<file path="src/rtl/obi_rvalid_delay_pkg.sv">
// Shared definitions for the OBI perturbation stages: stall-mode codes,
// LFSR polynomial, response buffer entry layout and the LFSR step function.
package perturbation_defines;

  localparam logic [31:0] STANDARD  = 32'd0;
  localparam logic [31:0] RANDOM    = 32'd1;
  localparam logic [31:0] LFSR_POLY = 32'h8020_0003;

  // Entry data field width; the response stage zero-extends/truncates into it.
  localparam int unsigned ENTRY_DATA_W = 32;

  typedef struct packed {
    logic [ENTRY_DATA_W-1:0] data;
    logic                    err;
    logic [31:0]             delay;
  } rvalid_entry_t;

  // One step of a right-shifting Galois LFSR with tap mask poly.
  function automatic logic [31:0] lfsr_next(input logic [31:0] state,
                                            input logic [31:0] poly);
    logic [31:0] shifted;
    shifted = {1'b0, state[31:1]};
    if (state[0]) begin
      return shifted ^ poly;
    end else begin
      return shifted;
    end
  endfunction

endpackage

</file>
<file path="src/rtl/obi_delay_lfsr.sv">
// Seedable 32-bit Galois LFSR that steps once per advance strobe.
// Shared by the grant and response perturbation stages as a synthesizable
// pseudo-random source.
module obi_delay_lfsr
  import perturbation_defines::*;
#(
  parameter logic [31:0] SEED = 32'h1,
  parameter logic [31:0] POLY = LFSR_POLY
) (
  input  logic        clk_i,
  input  logic        rst_ni,
  input  logic        advance_i,
  output logic [31:0] state_o
);

  logic [31:0] state_r;

  // LFSR state register: reload seed on reset, step on advance.
  always_ff @(posedge clk_i) begin
    if (!rst_ni) begin
      state_r <= SEED;
    end else if (advance_i) begin
      state_r <= lfsr_next(state_r, POLY);
    end
  end

  assign state_o = state_r;

endmodule

</file>
<file path="src/rtl/obi_rvalid_delay.sv">
// Response-phase perturbation stage. Buffers memory responses in order and
// releases each one to the core after a per-entry stall chosen at push time.
// Also counts granted-but-unanswered transactions so the grant stage can hold
// off when the buffer could not absorb another response.
module obi_rvalid_delay
  import perturbation_defines::*;
#(
  parameter int unsigned FIFO_DEPTH = 4,
  parameter int unsigned DATA_WIDTH = 32,
  parameter logic [31:0] LFSR_SEED  = 32'h1
) (
  input  logic                              clk_i,
  input  logic                              rst_ni,
  input  logic                              req_i,
  input  logic                              gnt_i,
  input  logic                              mem_rvalid_i,
  input  logic [DATA_WIDTH-1:0]             mem_rdata_i,
  input  logic                              mem_err_i,
  output logic                              rvalid_core_o,
  output logic [DATA_WIDTH-1:0]             rdata_core_o,
  output logic                              err_core_o,
  input  logic                              en_stall_i,
  input  logic [31:0]                       stall_mode_i,
  input  logic [31:0]                       max_stall_i,
  input  logic [31:0]                       rvalid_stall_i,
  output logic [$clog2(FIFO_DEPTH+1)-1:0]   outstanding_o,
  output logic                              gnt_block_o,
  output logic                              overflow_o,
  output logic                              protocol_err_o
);

  localparam int unsigned PTR_W = $clog2(FIFO_DEPTH);
  localparam int unsigned CNT_W = $clog2(FIFO_DEPTH + 1);
  localparam logic [CNT_W-1:0] DEPTH_C = CNT_W'(FIFO_DEPTH);
  localparam logic [CNT_W-1:0] ONE_C   = CNT_W'(1'b1);
  localparam logic [PTR_W-1:0] PTR_ONE = PTR_W'(1'b1);

  rvalid_entry_t    mem_r [FIFO_DEPTH];
  logic [PTR_W-1:0] wptr_r;
  logic [PTR_W-1:0] rptr_r;
  logic [PTR_W-1:0] rptr_inc_s;
  logic [CNT_W-1:0] count_r;
  logic [CNT_W-1:0] count_nxt_s;
  logic [CNT_W-1:0] outstanding_r;
  logic [CNT_W-1:0] outstanding_nxt_s;
  logic [31:0]      head_cnt_r;
  logic [31:0]      head_cnt_nxt_s;
  logic [31:0]      lfsr_s;
  logic [31:0]      delay_s;
  logic             overflow_r;
  logic             overflow_nxt_s;
  logic             protocol_err_r;
  logic             protocol_err_nxt_s;
  logic             empty_s;
  logic             full_s;
  logic             rvalid_s;
  logic             pop_s;
  logic             push_s;
  logic             grant_s;
  rvalid_entry_t    push_entry_s;
  rvalid_entry_t    head_entry_s;
  rvalid_entry_t    next_entry_s;

  assign empty_s    = (count_r == '0);
  assign full_s     = (count_r == DEPTH_C);
  assign rvalid_s   = !empty_s && (head_cnt_r == 32'd0);
  assign pop_s      = rvalid_s;
  // A full buffer still accepts a push when the head leaves in the same cycle.
  assign push_s     = mem_rvalid_i && (!full_s || pop_s);
  assign grant_s    = req_i && gnt_i;
  assign rptr_inc_s = rptr_r + PTR_ONE;

  assign head_entry_s = mem_r[rptr_r];
  assign next_entry_s = mem_r[rptr_inc_s];

  obi_delay_lfsr #(
    .SEED (LFSR_SEED),
    .POLY (LFSR_POLY)
  ) u_lfsr (
    .clk_i     (clk_i),
    .rst_ni    (rst_ni),
    .advance_i (push_s),
    .state_o   (lfsr_s)
  );

  // Delay for the entry being pushed this cycle, chosen from the stall mode.
  always_comb begin
    delay_s = 32'd0;
    if (!en_stall_i) begin
      delay_s = 32'd0;
    end else begin
      case (stall_mode_i)
        STANDARD: delay_s = rvalid_stall_i;
        RANDOM: begin
          // max+1 would wrap to zero for the all-ones bound, so use lfsr as-is.
          if (max_stall_i == 32'hFFFF_FFFF) begin
            delay_s = lfsr_s;
          end else begin
            delay_s = lfsr_s % (max_stall_i + 32'd1);
          end
        end
        default: delay_s = 32'd0;
      endcase
    end
  end

  // Entry being written: data, error flag and its release delay.
  always_comb begin
    push_entry_s       = '0;
    push_entry_s.data  = ENTRY_DATA_W'(mem_rdata_i);
    push_entry_s.err   = mem_err_i;
    push_entry_s.delay = delay_s;
  end

  // Next value of the buffer occupancy.
  always_comb begin
    count_nxt_s = count_r;
    case ({push_s, pop_s})
      2'b10:   count_nxt_s = count_r + ONE_C;
      2'b01:   count_nxt_s = count_r - ONE_C;
      default: count_nxt_s = count_r;
    endcase
  end

  // Head countdown: load on a new head, otherwise count down to zero.
  always_comb begin
    head_cnt_nxt_s = head_cnt_r;
    if (push_s && (empty_s || (pop_s && (count_r == ONE_C)))) begin
      head_cnt_nxt_s = delay_s;
    end else if (pop_s && (count_r != ONE_C)) begin
      head_cnt_nxt_s = next_entry_s.delay;
    end else if (head_cnt_r != 32'd0) begin
      head_cnt_nxt_s = head_cnt_r - 32'd1;
    end else begin
      head_cnt_nxt_s = head_cnt_r;
    end
  end

  // Outstanding counter and protocol error: a response with nothing
  // outstanding leaves the counter at zero and raises the sticky flag.
  always_comb begin
    outstanding_nxt_s  = outstanding_r;
    protocol_err_nxt_s = protocol_err_r;
    case ({grant_s, pop_s})
      2'b10: begin
        if (outstanding_r != DEPTH_C) begin
          outstanding_nxt_s = outstanding_r + ONE_C;
        end else begin
          outstanding_nxt_s = outstanding_r;
        end
      end
      2'b01: begin
        if (outstanding_r == '0) begin
          protocol_err_nxt_s = 1'b1;
        end else begin
          outstanding_nxt_s = outstanding_r - ONE_C;
        end
      end
      default: outstanding_nxt_s = outstanding_r;
    endcase
  end

  // Overflow: a response arriving at a full buffer with no pop is dropped.
  always_comb begin
    if (mem_rvalid_i && full_s && !pop_s) begin
      overflow_nxt_s = 1'b1;
    end else begin
      overflow_nxt_s = overflow_r;
    end
  end

  // Entry storage; contents are only ever read behind the occupancy count.
  always_ff @(posedge clk_i) begin
    if (push_s) begin
      mem_r[wptr_r] <= push_entry_s;
    end
  end

  // Control state: pointers, occupancy, countdown, outstanding and flags.
  always_ff @(posedge clk_i) begin
    if (!rst_ni) begin
      wptr_r         <= '0;
      rptr_r         <= '0;
      count_r        <= '0;
      head_cnt_r     <= 32'd0;
      outstanding_r  <= '0;
      overflow_r     <= 1'b0;
      protocol_err_r <= 1'b0;
    end else begin
      if (push_s) begin
        wptr_r <= wptr_r + PTR_ONE;
      end
      if (pop_s) begin
        rptr_r <= rptr_inc_s;
      end
      count_r        <= count_nxt_s;
      head_cnt_r     <= head_cnt_nxt_s;
      outstanding_r  <= outstanding_nxt_s;
      overflow_r     <= overflow_nxt_s;
      protocol_err_r <= protocol_err_nxt_s;
    end
  end

  assign rvalid_core_o  = rvalid_s;
  assign rdata_core_o   = rvalid_s ? DATA_WIDTH'(head_entry_s.data) : '0;
  assign err_core_o     = rvalid_s ? head_entry_s.err : 1'b0;
  assign outstanding_o  = outstanding_r;
  assign gnt_block_o    = (outstanding_r >= DEPTH_C);
  assign overflow_o     = overflow_r;
  assign protocol_err_o = protocol_err_r;

endmodule

</file>
<file path="config.mk">
export PLATFORM = asap7
export DESIGN_NAME = obi_rvalid_delay
export DESIGN_NICKNAME = d
export VERILOG_FILES = /design/src/rtl/obi_rvalid_delay_pkg.sv /design/src/rtl/obi_delay_lfsr.sv /design/src/rtl/obi_rvalid_delay.sv
export SDC_FILE = /design/constraint.sdc
export NUM_CORES = 2
export LEC_CHECK = 0
export BUFFER_PORTS_ARGS = -buffer_cell BUFx2_ASAP7_75t_R
export CAP_MARGIN = 40
export CORE_ASPECT_RATIO = 1.4
export CORE_MARGIN = 1
export CORE_UTILIZATION = 50
export CORNER = TC
export CTS_CLUSTER_DIAMETER = 8
export DETAILED_ROUTE_END_ITERATION = 6
export HOLD_SLACK_MARGIN = 3.0
export PLACE_DENSITY = 0.8
export SYNTH_ARGS = -nofsm -noshare
export SYNTH_HDL_FRONTEND = slang
export SYNTH_HIERARCHICAL = 1
export SYNTH_MINIMUM_KEEP_SIZE = 0
export SYNTH_SLANG_ARGS = --single-unit
</file>
<file path="constraint.sdc">
# times in ps, capacitances in fF
create_clock -name clk_i -period 12780 [get_ports clk_i]
set_input_delay 2556 -clock clk_i [delete_from_list [all_inputs] [get_ports clk_i]]
set_output_delay 2556 -clock clk_i [all_outputs]
set_load 1 [all_outputs]
</file>
==> metrics <==
status complete, no violations; Switch Pwr roughly 120 uW; first-iteration detailed-routing DRC count 2096; most common cell after layout, fill and taps aside XNOR2x2; total CTS buffers 19; Most Frequent Cell on Critical Path XNOR2x2; ANT nets after route 0; vias around 89k; Inserted Diodes 0; first-pass GRT wire length 46500 microns; drc violations 0; die width roughly 41 microns; GR Overflow Total 0; DR WL/cell around 3.5 microns; unrepaired setup endpoints after global routing false; crit path launch type input pin; Initial DRT Pass Iterations 5; die height roughly 57 microns; most frequent cells in the layout XNOR2x2 (1098), NAND2x1 (743), AND2x2 (724), AO21x1 (700), OA21x2 (565); Final Power between 200 and 300 uW; VDD IR max 0.181 mV; post-synthesis register bit count 338; Worst Setup SP max_stall_i[1]; flop-to-flop setup slack just over 3000 ps; fillers around 10k; share of layout cells above drive strength 1 approximately 50%; sequential fraction of the synthesis area 9.12%; CTS Hold Bufs 0; largest cells by area after synthesis XNOR2x2 (16%), DFFHQNx1 (9.1%), NAND2x1 (6.0%); Data arrival, critical path roughly 13000 ps; CTS tree built; Warnings, synthesis 33; layout overhead on the synthesized area -1.04%; Final Max Slew Viols 0; Final Hold Fails 0; io pins 175; Core Region 2150 sq um; clock latency at the later pin of the worst-skew pair approximately 80 ps; Total Die Area 2350 sq um; Clk pwr share 10.2%; largest stage delay on the critical path roughly 96 ps; Avg Cell Area, Syn 0.119 sq um; # setup viols final 0; Post-Route WL approximately 33000 microns; Initial Utilization between 50% and 60%; Mapped Area around 1100 sq um; cell family with most CP delay compound AO/OA/AOI/OAI gates; CP max-delay cell AO21x1; Synth area leader XNOR2x2; worst slew pin tran 244 ps; CP max FO 32; critical path class in2reg; minimum clock period 12560 ps; # rows between 200 and 250; Mapped Nets slightly above 9k; CTS sink count 338; Worst-path clk slew approximately 18 ps; gr usage total roughly 16%; Bufs on Longest Clock Path 3; Pwr Density approximately 270 nW/um^2; fin nets 8985; P_int about 170 uW; Clock Skew between 9 and 10 ps; Buffers on Ports around 170; Switching Share 41.7%; Synth async-reset ratio 0%; Synth Instances 9101; Detail Placement HPWL 25300 microns; fmax approximately 0.08 GHz; P_leak ~0.96 uW; RR Startpoint u_lfsr/state_o[31]; Critical Path RT between 10000 and 15000 ps; Worst Setup End Kind flip-flop; sequential power share 19.7%; Comb pwr share approximately 70%; TNS Setup 0 ps; pin count of the biggest net entering global routing 85; period utilisation layout between 90% and 100%; CP bufs+invs 10; Final GP Congestion roughly 0.7; MaxCap Viol Count 0; top-area cell type share of the netlist area approximately 16%; vias in the first global route approximately 80k; ys flop type DFFHQNx1; synth unique cells 77; CTS root buffer BUFx16f; HP Class reg2reg; H-tree levels 1; relative slew slack between 20% and 30%; DR vias/cell ~9.6; Hold Path Origin mem_r[0][18]
power by group through the flow:
stage | clock [uW] | combinational (uW) | sequential [uW]
final | 29.3 | 202 | 56.6
after global routing | 30.1 | 207 | 57.1
after CTS | 29.3 | 199 | 56.7
after detailed placement | 0 | 198 | 57.8
after global placement | 0 | 195 | 57.6
after floorplan | 0 | 179 | 57.0
metal layers:
layer,global-route usage [%],wire [microns],vias up
M1,-,-,31600
M2,28.9,8580,48200
M3,35.1,16800,7886
M4,3.84,4350,1580
M5,8.30,2880,70
M6,0.0993,78,23
M7,0.358,90,-
logic make-up (layout without fill, tap and decap cells):
kind of cell / Yosys count / in the layout / synth area share, %
DFF: 338 / 338 / 9.12
AOI/OAI and AO/OA: 2804 / 2805 / 30.7
buffers and inverters: 1097 / 844 / 8.09
xor gates and xnor gates: 1287 / 1287 / 19.2
adders and majority gates: 352 / 352 / 4.40
and+or+nand+nor: 3223 / 3224 / 28.5
final timing paths:
path                         end  cells past startpoint
hold reg to reg     mem_r[0][18]                      3
setup reg to reg  head_cnt_r[21]                    240
setup / recovery  head_cnt_r[21]                    244
hold / removal      mem_r[0][18]                      3
registers in the layout, indices dropped and copies added, names as in the netlist, named ones only:
name / flops
u_lfsr/state_o: 32
head_cnt_r: 32
count_r: 3
overflow_o: 1
mem_r: 260
protocol_err_o: 1
rptr_r: 2
wptr_r: 2
outstanding_o: 3
synthesized netlist by cell type (46+ instances only):
cell	n
AND2x2	724
AND3x1	326
AND4x1	130
AND5x1	46
AO211x2	58
AO21x1	703
AO21x2	59
AO221x1	58
AO22x1	73
AO31x2	46
AO32x1	79
AOI211x1	54
AOI21x1	287
BUFx2	252
BUFx4f	102
BUFx6f	107
BUFx8	64
DFFHQNx1	338
INVx1	504
MAJx2	310
NAND2x1	742
NAND3x1	90
NOR2x1	309
NOR3x1	47
OA211x2	371
OA21x2	565
OA31x2	86
OAI21x1	211
OR2x2	169
OR3x1	276
OR4x1	93
XNOR2x1	64
XNOR2x2	1098
XOR2x2	124
area by class of cell:
cell class | count | area (sq um) | area share, %
Multi-Input combinational cell | 7668 | 895 | 83.7
Sequential cell | 338 | 98.6 | 9.22
Timing Repair Buffer | 294 | 26.5 | 2.47
Inverter | 517 | 23.4 | 2.19
Tap cell | 508 | 14.8 | 1.39
Clock buffer | 26 | 9.51 | 0.889
Clock inverter | 7 | 1.68 | 0.157
worst min-delay path, cell delays in order (launching register included):
cell	delay, ps
DFFHQNx1	49
INVx1	11
NOR2x1	12
AOI21x1	8
what timing repair did:
action | in CTS | in global routing
setup buffers | 0 | 6
resized for setup | 0 | 4
setup endpoints to repair | 0 | 160
through the flow:
step | utilization [%] | hold WS, ps | setup WS, ps | std cells | area, sq um
floorplan | - | 63.3 | 1671 | 9101 | 1080
global placement | 49.0 | 64.5 | 236 | 9310 | 1050
detailed placement | 49.1 | 64.9 | 99.0 | 9316 | 1060
CTS | 49.6 | 65.6 | 163 | 9349 | 1070
global route | 49.7 | 66.9 | 44.4 | 9358 | 1070
finish | 49.7 | 65.1 | 220 | 9358 | 1070
Note: power is estimated with default switching activity, not from simulation.
